### src/rtl/prog_loader_pkg.sv
// Shared constants and FSM encoding for the boot loader, CPU and RAM.
package prog_loader_pkg;

  // RAM geometry shared with the accumulator CPU and the 64x10 block RAM
  localparam int ADDR_W_DEF = 6;
  localparam int DATA_W_DEF = 10;

  // Header tags live in the bits above the address field
  localparam int TAG_W_DEF = DATA_W_DEF - ADDR_W_DEF;
  localparam logic [TAG_W_DEF-1:0] TAG_SYNC_MORE = 4'hA;
  localparam logic [TAG_W_DEF-1:0] TAG_SYNC_LAST = 4'hB;

  typedef enum logic [2:0] {
    ST_HDR,
    ST_LEN,
    ST_DATA,
    ST_CSUM,
    ST_RUN,
    ST_ERR
  } state_t;

endpackage

### src/rtl/prog_loader_ram_port_mux.sv
// Selects who drives the single RAM port: the loader while booting, the CPU once running.
module prog_loader_ram_port_mux #(
  parameter int ADDRESS_WIDTH = 6,
  parameter int DATA_WIDTH    = 10
) (
  input  logic                     sel_cpu,
  input  logic                     ld_we,
  input  logic [ADDRESS_WIDTH-1:0] ld_addr,
  input  logic [DATA_WIDTH-1:0]    ld_din,
  input  logic                     cpu_we,
  input  logic [ADDRESS_WIDTH-1:0] cpu_addr,
  input  logic [DATA_WIDTH-1:0]    cpu_din,
  output logic                     ram_we,
  output logic [ADDRESS_WIDTH-1:0] ram_addr,
  output logic [DATA_WIDTH-1:0]    ram_din
);

  // Purely combinational so CPU accesses reach the RAM in the same cycle
  always_comb begin
    ram_we   = ld_we;
    ram_addr = ld_addr;
    ram_din  = ld_din;
    if (sel_cpu) begin
      ram_we   = cpu_we;
      ram_addr = cpu_addr;
      ram_din  = cpu_din;
    end
  end

endmodule

### src/rtl/prog_loader.sv
// Boot loader: parses framed stream, writes payload to RAM, verifies
// per-block checksum, then hands the RAM port to the CPU.
module prog_loader
  import prog_loader_pkg::*;
#(
  parameter int ADDRESS_WIDTH = ADDR_W_DEF,
  parameter int DATA_WIDTH    = DATA_W_DEF,
  parameter logic [DATA_WIDTH-ADDRESS_WIDTH-1:0] SYNC_MORE = TAG_SYNC_MORE,
  parameter logic [DATA_WIDTH-ADDRESS_WIDTH-1:0] SYNC_LAST = TAG_SYNC_LAST
) (
  input  logic                     clk,
  input  logic                     rst,
  input  logic                     in_valid,
  input  logic [DATA_WIDTH-1:0]    in_data,
  output logic                     in_ready,
  input  logic                     cpu_we,
  input  logic [ADDRESS_WIDTH-1:0] cpu_addr,
  input  logic [DATA_WIDTH-1:0]    cpu_din,
  output logic                     ram_we,
  output logic [ADDRESS_WIDTH-1:0] ram_addr,
  output logic [DATA_WIDTH-1:0]    ram_din,
  output logic                     cpu_rst,
  output logic                     boot_done,
  output logic                     boot_err,
  output logic [ADDRESS_WIDTH:0]   words_loaded
);

  localparam int TW = DATA_WIDTH - ADDRESS_WIDTH;
  localparam logic [ADDRESS_WIDTH:0] WL_MAX = '1;

  state_t                   state, state_nxt;
  logic [ADDRESS_WIDTH-1:0] base, ptr, cnt;
  logic                     last;
  logic [DATA_WIDTH-1:0]    sum;
  logic                     ld_we;
  logic [ADDRESS_WIDTH-1:0] ld_addr;
  logic [DATA_WIDTH-1:0]    ld_din;
  logic [TW-1:0]            tag;
  logic                     is_sync;
  logic                     acc;

  // Ready depends only on the state register, never on in_valid
  assign in_ready  = (state != ST_RUN) && (state != ST_ERR);
  assign acc       = in_valid && in_ready;
  assign tag       = in_data[DATA_WIDTH-1:ADDRESS_WIDTH];
  assign is_sync   = (tag == SYNC_MORE) || (tag == SYNC_LAST);
  assign boot_done = (state == ST_RUN);
  assign boot_err  = (state == ST_ERR);

  // State register
  always_ff @(posedge clk) begin
    if (rst) state <= ST_HDR;
    else     state <= state_nxt;
  end

  // Frame parser transitions; RUN and ERR hold until reset
  always_comb begin
    state_nxt = state;
    case (state)
      ST_HDR:  if (acc && is_sync) state_nxt = ST_LEN;
      ST_LEN:  if (acc) state_nxt = ST_DATA;
      ST_DATA: if (acc && cnt == '0) state_nxt = ST_CSUM;
      ST_CSUM: if (acc) state_nxt = (in_data != sum) ? ST_ERR :
                                    (last ? ST_RUN : ST_HDR);
      default: state_nxt = state;
    endcase
  end

  // Datapath: header/length latches, write pointer, checksum, registered RAM write
  always_ff @(posedge clk) begin
    if (rst) begin
      base         <= '0;
      last         <= 1'b0;
      sum          <= '0;
      ptr          <= '0;
      cnt          <= '0;
      ld_we        <= 1'b0;
      ld_addr      <= '0;
      ld_din       <= '0;
      words_loaded <= '0;
      cpu_rst      <= 1'b1;
    end else begin
      ld_we   <= 1'b0;
      // Falls on the edge entering RUN, a cycle after the final write is presented
      cpu_rst <= (state_nxt != ST_RUN);
      if (acc) begin
        case (state)
          ST_HDR: if (is_sync) begin
            base <= in_data[ADDRESS_WIDTH-1:0];
            last <= (tag == SYNC_LAST);
            sum  <= '0;
          end
          ST_LEN: begin
            cnt <= in_data[ADDRESS_WIDTH-1:0];
            ptr <= base;
          end
          ST_DATA: begin
            ld_we   <= 1'b1;
            ld_addr <= ptr;
            ld_din  <= in_data;
            ptr     <= ptr + 1'b1;
            sum     <= sum + in_data;
            if (words_loaded != WL_MAX) words_loaded <= words_loaded + 1'b1;
            if (cnt != '0) cnt <= cnt - 1'b1;
          end
          default: ;
        endcase
      end
    end
  end

  prog_loader_ram_port_mux #(
    .ADDRESS_WIDTH(ADDRESS_WIDTH),
    .DATA_WIDTH   (DATA_WIDTH)
  ) u_mux (
    .sel_cpu (boot_done),
    .ld_we   (ld_we),
    .ld_addr (ld_addr),
    .ld_din  (ld_din),
    .cpu_we  (cpu_we),
    .cpu_addr(cpu_addr),
    .cpu_din (cpu_din),
    .ram_we  (ram_we),
    .ram_addr(ram_addr),
    .ram_din (ram_din)
  );

endmodule

### config.mk
export PLATFORM = asap7
export DESIGN_NAME = prog_loader
export DESIGN_NICKNAME = d
export VERILOG_FILES = /design/src/rtl/prog_loader_pkg.sv /design/src/rtl/prog_loader_ram_port_mux.sv /design/src/rtl/prog_loader.sv
export SDC_FILE = /design/constraint.sdc
export NUM_CORES = 1
export LEC_CHECK = 0
export BUFFER_PORTS_ARGS = -buffer_cell BUFx2_ASAP7_75t_R
export CAP_MARGIN = 20
export CORE_MARGIN = 2
export CORE_UTILIZATION = 45
export CORNER = BC
export DETAILED_ROUTE_END_ITERATION = 10
export MAX_ROUTING_LAYER = M5
export PLACE_DENSITY = 0.67
export SYNTH_ARGS = -nofsm -noshare
export SYNTH_HDL_FRONTEND = slang
export SYNTH_HIERARCHICAL = 1
export SYNTH_MINIMUM_KEEP_SIZE = 0
export SYNTH_SLANG_ARGS = --single-unit
### constraint.sdc
# times in ps, capacitances in fF
create_clock -name clk -period 420 [get_ports clk]
set_input_delay 0 -clock clk [delete_from_list [all_inputs] [get_ports clk]]
set_output_delay 0 -clock clk [all_outputs]
set_load 3 [all_outputs]
==> impl_metrics.json, run 1 <==
{
  "netlist_instances": 446,
  "finalWorstPathRequiredPeriod_ps": 253,
  "synthesis.yosys.warnings": 33,
  "critPathMaxFanout": 19,
  "hp-class": "primary input to flop",
  "crit_type": "flop to flop",
  "cts_buffers": 9,
  "synth_area_leaders": "DFFHQNx1, OA211x2, AND2x2",
  "reported_net_switching_power_w": 0.000113,
  "power.share.combinational_pct": 11.9,
  "clk_pin_slew_worst_paths_ps": 16,
  "grt-busiest-layer": "M2",
  "hold_path_startpoint": "rst",
  "synth.distinct_cells": 42,
  "post-cts-setup-buffer-count": 0,
  "switching_share_pct": 24.7,
  "finalClockSkew_ps": 2.66,
  "fin_area_sq_um": 60.2,
  "max_slew_margin_pct": 41.2,
  "use_m4_pct": 1.84,
  "area_delta_synth_final_pct": 12.0,
  "synth.cell_area_sq_um": 53.8,
  "achievable-frequency_mhz": 3950,
  "power_report.internal_total_w": 0.000343,
  "grt_overflow": 0,
  "chipWidth_um": 14.9,
  "numPortBuffers": 57,
  "routed_wire_length_per_instance_um": 1.88,
  "detail_route.drc_violations": 0,
  "wl_m4_um": 97,
  "tritoncts_clock_tree": "done",
  "holdPathStages": 3,
  "worst-slew-pin-transition_ps": 188,
  "cts_sinks": 57,
  "total_leakage_power_nw": 41.9,
  "htree_levels": 3,
  "predominant_post_synthesis_flop_cell": "DFFHQNx1",
  "clockRootBuffer": "BUFx4",
  "ys_ff_latch": 57,
  "power_per_cell_area_nw_per_um2": 7570,
  "antenna_left": 0,
  "fp-row-count": 39,
  "unrepaired_setup_endpoints_after_global_routing": "no",
  "endpoint_kind": "flop",
  "clock_power_share_pct": 41.5,
  "grt_use_m2_pct": 14.7,
  "nNetsFinal": 531,
  "synth_sequential_area_ratio_pct": 30.9,
  "initial_utilization_pct": 47.1,
  "cts_resized": 0,
  "start_kind": "flop",
  "final_max_slew_viol_count": 0,
  "max-cap-violations": 0,
  "die_h_um": 14.9,
  "yosys.area.top_type": "DFFHQNx1",
  "drtPass1Iterations": 4,
  "fp.dieArea_sq_um": 223,
  "grt_pass1_wl_um": 1780,
  "worst_ep_arrival_time_ps": 291,
  "track_usage_pct": 7.76,
  "synthesis.area_per_instance_sq_um": 0.121,
  "failed_checks": "negative hold slack",
  "detailed_place.area_sq_um": 57.1,
  "worstRegToRegCells": 7,
  "postRouteWirelength_um": 1100,
  "timing.critical_path.required_ps": 458,
  "io-pin-count": 58,
  "final_hold_viols": 1,
  "synth_common_cells": "DFFHQNx1, INVx1, AND2x2",
  "first_global_vias": 3653,
  "syn_nets": 477,
  "routed-via-count": 4002,
  "drt-m2-wl_um": 475,
  "grt_use_m3_pct": 10.8,
  "post-route-period-util_pct": 60.2,
  "fin_tns_setup_ps": 0,
  "gp_congestion": 0.621,
  "synth-async-reset-ratio_pct": 0,
  "worst_ir_drop_vdd_mv": 2.78,
  "final_number_of_setup_violating_endpoints": 0,
  "viasPerCell": 6.86,
  "placeableCoreArea_sq_um": 114,
  "cts_max_path_buffers": 2,
  "final_core_util_pct": 52.7,
  "antenna_cells": 0,
  "startpoint": "state[0]",
  "detailedPlacementHpwl_um": 799,
  "m3_wirelength_um": 492,
  "final.hold.worst_slack_ps": -0.671,
  "timing.rr.start": "state[0]",
  "initialDrtViolationCount": 119,
  "status": "finished, violations left",
  "layout-drive-gt1-share_pct": 45.3,
  "totalPowerFinal_w": 0.000456,
  "synth_top_area_share_pct": 30.9,
  "grt_max_degree": 42,
  "clkLatencyLatePin_ps": 46,
  "sequentialPowerShare_pct": 46.6
}
==> cell families (layout without fill, tap and decap cells) <==
kind of cell    count (synthesis)  in the layout  share of synthesized area (%)
fa+ha+maj                       6              6                           1.60
flops                          57             57                           30.9
xor+xnor                       17             17                           5.20
compound gates                124            124                           25.8
simple gates                  149            149                           25.1
buf+inv                        93            152                           11.4
==> flip-flops by register name, indices dropped and copies added (netlist names) <==
name / flops
state: 3
ld_addr: 6
ld_din: 10
cnt: 6
sum: 10
words_loaded: 7
base: 6
cpu_rst: 1
last: 1
ptr: 6
ld_we: 1
==> final cells by class <==
type / count / area, sq um
inverters: 62 / 2.90
clock buffers: 13 / 1.74
clock inverters: 3 / 0.219
fillers: 627 / 54.1
well taps: 78 / 2.27
flip-flops and latches: 57 / 16.6
multi-input cells: 296 / 31.1
repair buffers: 74 / 5.41
==> power by group through the flow <==
stage          Combinational, W  Clock [W]  Sequential (W)
2_1_floorplan         0.0000439          0        0.000219
4_1_cts               0.0000544   0.000191        0.000212
3_5_place_dp          0.0000509          0        0.000220
3_3_place_gp          0.0000508          0        0.000220
5_1_grt               0.0000568   0.000198        0.000212
6_report              0.0000541   0.000189        0.000212
==> worst paths after layout <==
kind | end | slack (ps)
max reg2reg | sum[9] | 167
max | sum[9] | 167
min reg2reg | words_loaded[6] | 40
min | sum[4] | -0.7
==> layer usage <==
layer	vias to the layer above	share of wire (%)
M5	0	2.7
M3	216	45
M4	32	8.9
M6	0	0
M2	2141	43
M7	-	0
M1	1613	-
==> worst max-delay path: stages, from the launching register on <==
cell      delay [ps]
DFFHQNx1          62
INVx5             11
OR3x1             56
BUFx3             40
OR4x1             30
INVx1              7
OA211x2           19
OR3x1             11
==> placed cells by master (no fill, tap or decap), types with 6 or more instances in the layout <==
| master | netlist | routed |
|---|---|---|
| BUFx2 | 16 | 73 |
| OA21x2 | 25 | 25 |
| AO21x1 | 30 | 30 |
| XNOR2x2 | 12 | 12 |
| AO221x1 | 6 | 6 |
| INVx1 | 57 | 57 |
| OR4x1 | 9 | 9 |
| BUFx4 | 0 | 9 |
| DFFHQNx1 | 57 | 57 |
| AOI21x1 | 7 | 7 |
| OR3x1 | 18 | 18 |
| NOR2x1 | 19 | 19 |
| NAND2x1 | 24 | 24 |
| OAI21x1 | 6 | 6 |
| AO21x2 | 10 | 10 |
| OR2x2 | 17 | 17 |
| OA211x2 | 28 | 28 |
| AND3x1 | 20 | 20 |
| AND2x2 | 31 | 31 |
==> what timing repair did <==
item / in CTS / in global routing
endpoints found under the hold margin: 25 / 0
hold buffers: 16 / 0
setup endpoints to repair: 0 / 0
==> through the flow <==
stage	std cells	hold slack [ps]	worst slack [ps]
global placement	551	30.5	170
detailed placement	551	30.9	169
floorplan	446	11.1	184
CTS	583	0.368	171
finish	583	-0.671	167
global route	583	0.546	159
Note: power is estimated with default switching activity, not from simulation.
==> inputs of run 2 (changes only) <==
--- a/config.mk
+++ b/config.mk
@@ -5,6 +5,7 @@
 export SDC_FILE = /design/constraint.sdc
 export NUM_CORES = 1
 export LEC_CHECK = 0
+export ABC_AREA = 1
 export BUFFER_PORTS_ARGS = -buffer_cell BUFx2_ASAP7_75t_R
 export CAP_MARGIN = 20
 export CORE_MARGIN = 2
@@ -12,7 +13,7 @@
 export CORNER = BC
 export DETAILED_ROUTE_END_ITERATION = 10
 export MAX_ROUTING_LAYER = M5
-export PLACE_DENSITY = 0.67
+export PLACE_DENSITY = 0.66
 export SYNTH_ARGS = -nofsm -noshare
 export SYNTH_HDL_FRONTEND = slang
 export SYNTH_HIERARCHICAL = 1
==> constraint.sdc (replaced) <==
# times in ps, capacitances in fF
create_clock -name clk -period 260 [get_ports clk]
set_input_delay 0 -clock clk [delete_from_list [all_inputs] [get_ports clk]]
set_output_delay 0 -clock clk [all_outputs]
set_load 3 [all_outputs]
==> impl_metrics.json, run 2 <==
{
  "final_number_of_setup_violating_endpoints": 0,
  "netlist_instances": 446,
  "clockRootBuffer": "BUFx4",
  "first_global_vias": 3634,
  "unrepaired_setup_endpoints_after_global_routing": "no",
  "max_slew_margin_pct": 79.5,
  "post-route-period-util_pct": 89.4,
  "sequentialPowerShare_pct": 48.9,
  "finalClockSkew_ps": 2.68,
  "yosys.area.top_type": "DFFHQNx1",
  "n_fill_cell": 646,
  "critical_path.max_stage_delay_ps": 59,
  "fin_tns_setup_ps": 0,
  "ys_ff_latch": 57,
  "slowest_stage": "DFFHQNx1",
  "worst-slew-pin-transition_ps": 65.4,
  "seq_area_sq_um": 16.6,
  "clk_pin_slew_worst_paths_ps": 15,
  "synth.cell_area_sq_um": 54.7,
  "die_h_um": 15.0,
  "start_kind": "flop",
  "antenna_cells": 0,
  "total_leakage_power_nw": 44.9,
  "final_hold_viols": 0,
  "critPathMostFrequentCell": "NAND2x2",
  "layout-drive-gt1-share_pct": 43.2,
  "synthesis.yosys.warnings": 33,
  "power_per_cell_area_nw_per_um2": 10900,
  "achievable-frequency_mhz": 4300,
  "worst_ep_arrival_time_ps": 232,
  "grt_pass1_wl_um": 1750,
  "cts_buffers": 9,
  "synth-async-reset-ratio_pct": 0,
  "detail_route.drc_violations": 0,
  "viasPerCell": 6.18,
  "clock_power_share_pct": 38.6,
  "reported_net_switching_power_w": 0.000184,
  "io-pin-count": 58,
  "critPathMaxFanout": 14,
  "fp-row-count": 40,
  "detailedPlacementHpwl_um": 830,
  "wl_m4_um": 81,
  "multi_input_gate_area_in_the_final_layout_sq_um": 33.1,
  "grt_max_degree": 29,
  "m3_wirelength_um": 509,
  "fp.dieArea_sq_um": 226,
  "layout_top_registers": "ld_din: 10 flops, sum: 10 flops, words_loaded: 7 flops",
  "tritoncts_clock_tree": "done",
  "synth.distinct_cells": 39,
  "synth_sequential_area_ratio_pct": 30.4,
  "worst_ir_drop_vdd_mv": 3.81,
  "crit_type": "flop to output pin",
  "htree_levels": 3,
  "top_library_cells_by_usage_in_the_layout_fill_and_taps_aside": "BUFx2, INVx1, NAND2x1, DFFHQNx1, OA21x2",
  "chipWidth_um": 15.0,
  "final_max_slew_viol_count": 0,
  "layout_commonest_cell": "BUFx2",
  "cts_sinks": 57,
  "synth_top_area_share_pct": 30.4,
  "synth_area_leaders": "DFFHQNx1, NAND2x1, OA21x2",
  "syn_nets": 477,
  "placeableCoreArea_sq_um": 118,
  "grt_overflow": 0,
  "drt-m2-wl_um": 456,
  "final_core_util_pct": 54.1,
  "nNetsFinal": 565,
  "gp_congestion": 0.633,
  "area_delta_synth_final_pct": 17.2,
  "postRouteWirelength_um": 1080,
  "initial_utilization_pct": 46.2,
  "numPortBuffers": 57,
  "power.share.combinational_pct": 12.5,
  "status": "complete, no violations",
  "synth_common_cells": "INVx1, NAND2x1, DFFHQNx1",
  "initialDrtViolationCount": 95,
  "drtPass1Iterations": 4,
  "timing.critical_path.required_ps": 260,
  "finalWorstPathRequiredPeriod_ps": 232,
  "track_usage_pct": 7.63,
  "antenna_left": 0,
  "clkLatencyLatePin_ps": 46,
  "routed-via-count": 3823,
  "switching_share_pct": 26.5,
  "cts_max_path_buffers": 2,
  "predominant_post_synthesis_flop_cell": "DFFHQNx1",
  "routed_wire_length_per_instance_um": 1.75,
  "power_report.internal_total_w": 0.000511,
  "hp-class": "primary input to flop",
  "synthesis.area_per_instance_sq_um": 0.123,
  "crit_path_cell_trace": "INVx4 -> NAND2x2 -> NOR2x2 -> BUFx6f -> NAND2x1 -> NAND2x2 -> BUFx2",
  "max-cap-violations": 0,
  "endpoint_kind": "output pin"
}
-- run 2: cell count changes in the layout (fill, tap and decap cells not counted), sizes merged, moves of 14 or more --
cell / previous run / this run
NAND2: 24 / 83
AOI21: 7 / 29
AO21: 40 / 20
OA211: 28 / 8
OR3: 18 / 0
BUF: 87 / 104
OR2: 18 / 1
OA21: 25 / 39
-- run 2: path summary, 6_finish.rpt --
kind	from	to	slack, ps	cells past startpoint
setup / recovery	state[2]	ram_addr[0]	28	7
hold / removal	in_data[6]	ld_din[6]	2	4
setup reg to reg	state[2]	cnt[4]	43	9
hold reg to reg	ld_addr[0]	ld_addr[0]	37	1
-- run 2: stage by stage --
| stage | instances | hold slack, ps | total power, W | setup slack (ps) | area, sq um |
|---|---|---|---|---|---|
| 2_1_floorplan | 446 | 0.897 | 0.000409 | 47.4 | 54.7 |
| 3_3_place_gp | 575 | 20.1 | 0.000431 | 44.2 | 60.3 |
| 3_5_place_dp | 575 | 20.3 | 0.000431 | 41.8 | 60.3 |
| 4_1_cts | 619 | 0.528 | 0.000698 | 7.14 | 64.0 |
| 5_1_grt | 619 | 0.931 | 0.000712 | 19.5 | 64.1 |
| 6_report | 619 | 1.89 | 0.000696 | 27.7 | 64.1 |
-- run 2: layout make-up --
cell class / count / share of cell area, %
clock inverter: 4 / 0.455
clock buffer: 12 / 2.16
timing repair buffer: 92 / 10.8
sequential: 57 / 25.9
tap: 80 / 3.64
inverter: 70 / 5.39
multi-input combinational: 304 / 51.6
-- run 2: cell families after synthesis --
| kind of cell | Yosys count | synth area share, % |
|---|---|---|
| buffers and inverters | 85 | 9.23 |
| AO/OA/AOI/OAI | 121 | 24.6 |
| adder cells (fa/ha/maj) | 2 | 0.613 |
| XOR/XNOR | 17 | 4.99 |
| AND/OR/NAND/NOR | 164 | 30.2 |
| flip-flops | 57 | 30.4 |
-- run 2: repair_timing --
item	CTS	global route
resized for setup	0	1
hold buffers	28	0
endpoints found under the hold margin	41	0
setup buffers	0	0
endpoints found under the setup margin	0	4
-- run 2: per-layer routing --
metal / global-route usage, % / share of wire, % / vias to the layer above
M1: - / - / 1608
M2: 13.2 / 42 / 2060
M3: 11.3 / 47 / 126
M4: 1.88 / 7.5 / 29
M5: 2.13 / 3.3 / 0
M6: - / 0 / 0
M7: - / 0 / -
-- run 2: power by group through the flow --
| stage | Sequential [W] | Combinational (W) | Clock [W] |
|---|---|---|---|
| 3_3_place_gp | 0.000352 | 0.0000787 | 0 |
| 2_1_floorplan | 0.000352 | 0.0000570 | 0 |
| 6_report | 0.000340 | 0.0000868 | 0.000268 |
| 5_1_grt | 0.000340 | 0.0000907 | 0.000281 |
| 4_1_cts | 0.000340 | 0.0000872 | 0.000271 |
| 3_5_place_dp | 0.000352 | 0.0000789 | 0 |
-- run 2: worst max-delay path, delay by kind of cell, from the launching register on --
kind / cells / cell delay (ps)
DFF: 1 / 59
buffers and inverters: 3 / 55
and+or+nand+nor: 4 / 65
==> inputs of run 3 (changes only) <==
--- a/config.mk
+++ b/config.mk
@@ -11,6 +11,7 @@
 export CORE_MARGIN = 2
 export CORE_UTILIZATION = 45
 export CORNER = BC
+export CTS_BUF_LIST = BUFx8_ASAP7_75t_R BUFx16f_ASAP7_75t_R
 export DETAILED_ROUTE_END_ITERATION = 10
 export MAX_ROUTING_LAYER = M5
 export PLACE_DENSITY = 0.66
==> impl_metrics.json, run 3 (synthesis gave the netlist of run 2 again) <==
{
  "unrepaired_setup_endpoints_after_global_routing": "no",
  "critPathMaxFanout": 14,
  "die_h_um": 15.0,
  "max_slew_margin_pct": 71.3,
  "path_buf_inv": 3,
  "final_hold_viols": 0,
  "clkLatencyLatePin_ps": 40,
  "path_delay_family": "simple AND/OR/NAND/NOR gates",
  "initial_utilization_pct": 46.2,
  "worst-path-stages": 7,
  "critPathMostFrequentCell": "NAND2x2",
  "worstRegToRegCells": 9,
  "io-pin-count": 58,
  "initialDrtViolationCount": 96,
  "worst_ir_drop_vdd_mv": 4.81,
  "cts_resized": 0,
  "placeableCoreArea_sq_um": 118,
  "crit_path_cell_trace": "INVx4 -> NAND2x2 -> NOR2x1 -> BUFx6f -> NAND2x1 -> NAND2x2 -> BUFx2",
  "worst-slew-pin-transition_ps": 91.9,
  "final_number_of_setup_violating_endpoints": 0,
  "routed_wire_length_per_instance_um": 1.76,
  "post-route-period-util_pct": 93.9,
  "post-cts-setup-buffer-count": 0,
  "final_max_slew_viol_count": 0,
  "top_library_cells_by_usage_in_the_layout_fill_and_taps_aside": "BUFx2, INVx1, NAND2x1, DFFHQNx1, OA21x2",
  "first_global_vias": 3581,
  "postRouteWirelength_um": 1090,
  "crit_end": "ram_addr[0]",
  "cts_buffers": 9,
  "tritoncts_clock_tree": "done",
  "routed-via-count": 3854,
  "finalClockSkew_ps": 2.61,
  "endpoint_kind": "output pin",
  "power_per_cell_area_nw_per_um2": 11900,
  "achievable-frequency_mhz": 4100,
  "startpoint": "state[2]",
  "multi_input_gate_area_in_the_final_layout_sq_um": 33.0,
  "detail_route.drc_violations": 0,
  "chipWidth_um": 15.0,
  "cts_hold_repair.buffers": 25,
  "clockRootBuffer": "BUFx8",
  "r2r_setup_slack_ps": 47,
  "timing.rr.start": "state[2]",
  "max-cap-violations": 0,
  "drtPass1Iterations": 4,
  "m3_wirelength_um": 503,
  "status": "complete, no violations",
  "finalWorstPathRequiredPeriod_ps": 244,
  "worst_ep_arrival_time_ps": 244,
  "n_fill_cell": 650,
  "htree_levels": 3,
  "gp_congestion": 0.633,
  "antenna_cells": 0,
  "layout-drive-gt1-share_pct": 42.7,
  "cts_sinks": 57,
  "hp-class": "primary input to flop",
  "numPortBuffers": 57,
  "fin_tns_setup_ps": 0,
  "viasPerCell": 6.26,
  "wl_m4_um": 87,
  "layout_commonest_cell": "BUFx2",
  "crit_type": "flop to output pin",
  "critical_path.max_stage_delay_ps": 58,
  "nNetsFinal": 562,
  "totalPowerFinal_w": 0.000767,
  "fp.dieArea_sq_um": 226,
  "area_delta_synth_final_pct": 17.8,
  "start_kind": "flop",
  "seq_area_sq_um": 16.6,
  "drt-m2-wl_um": 458,
  "grt_pass1_wl_um": 1750,
  "detailedPlacementHpwl_um": 830,
  "fp-row-count": 40,
  "layout_top_registers": "ld_din: 10 flops, sum: 10 flops, words_loaded: 7 flops",
  "timing.rr.end": "cnt[4]",
  "cts_max_path_buffers": 2,
  "grt_max_degree": 29,
  "antenna_left": 0,
  "grt_overflow": 0,
  "timing.critical_path.required_ps": 260,
  "track_usage_pct": 7.65,
  "clk_pin_slew_worst_paths_ps": 11,
  "total_leakage_power_nw": 45.2,
  "slowest_stage": "DFFHQNx1"
}
-- run 3: layout make-up --
class	instances	area share (%)
clock buffer	11	2.99
inverter	70	5.37
tap	80	3.62
timing repair buffer	89	10.4
multi-input combinational	304	51.3
sequential	57	25.8
clock inverter	5	0.543
-- run 3: routing by layer --
layer  vias up  GRT usage [%]  share of wire, %
M1        1601              -                 -
M2        2082           13.4                42
M3         140           11.1                46
M4          31           2.19               8.0
M5           0           1.97               3.4
M6           0              -                 0
M7           -              -                 0
-- run 3: worst min path at each step --
stage / from / cells after the start / slack, ps / end
2_1_floorplan: in_valid / 1 / 0.9 / ld_we
3_3_place_gp: in_data[9] / 2 / 20 / ld_din[9]
3_5_place_dp: in_data[9] / 2 / 20 / ld_din[9]
4_1_cts: in_data[6] / 3 / 0.1 / last
5_1_grt: in_data[6] / 3 / 0.2 / last
6_report: in_data[6] / 3 / 0.7 / last
-- run 3: worst min-delay path, delay by kind of cell --
family | cells | cell delay, ps
compound gates | 1 | 23
buf+inv | 2 | 28
-- run 3: stage by stage --
step | cells | hold slack, ps | cell area (sq um) | util (%) | setup WS, ps
finish | 616 | 0.695 | 64.4 | 54.4 | 15.9
global route | 616 | 0.184 | 64.4 | 54.4 | 7.61
CTS | 616 | 0.103 | 64.4 | 54.4 | 14.6
global placement | 575 | 20.1 | 60.3 | 50.9 | 44.2
detailed placement | 575 | 20.3 | 60.3 | 50.9 | 41.8
floorplan | 446 | 0.897 | 54.7 | - | 47.4
-- run 3: where the power goes --
group           total, W  internal, W  switching (W)
Combinational  0.0000870    0.0000407      0.0000463
Sequential      0.000342     0.000338     0.00000388
Clock           0.000338     0.000199       0.000139
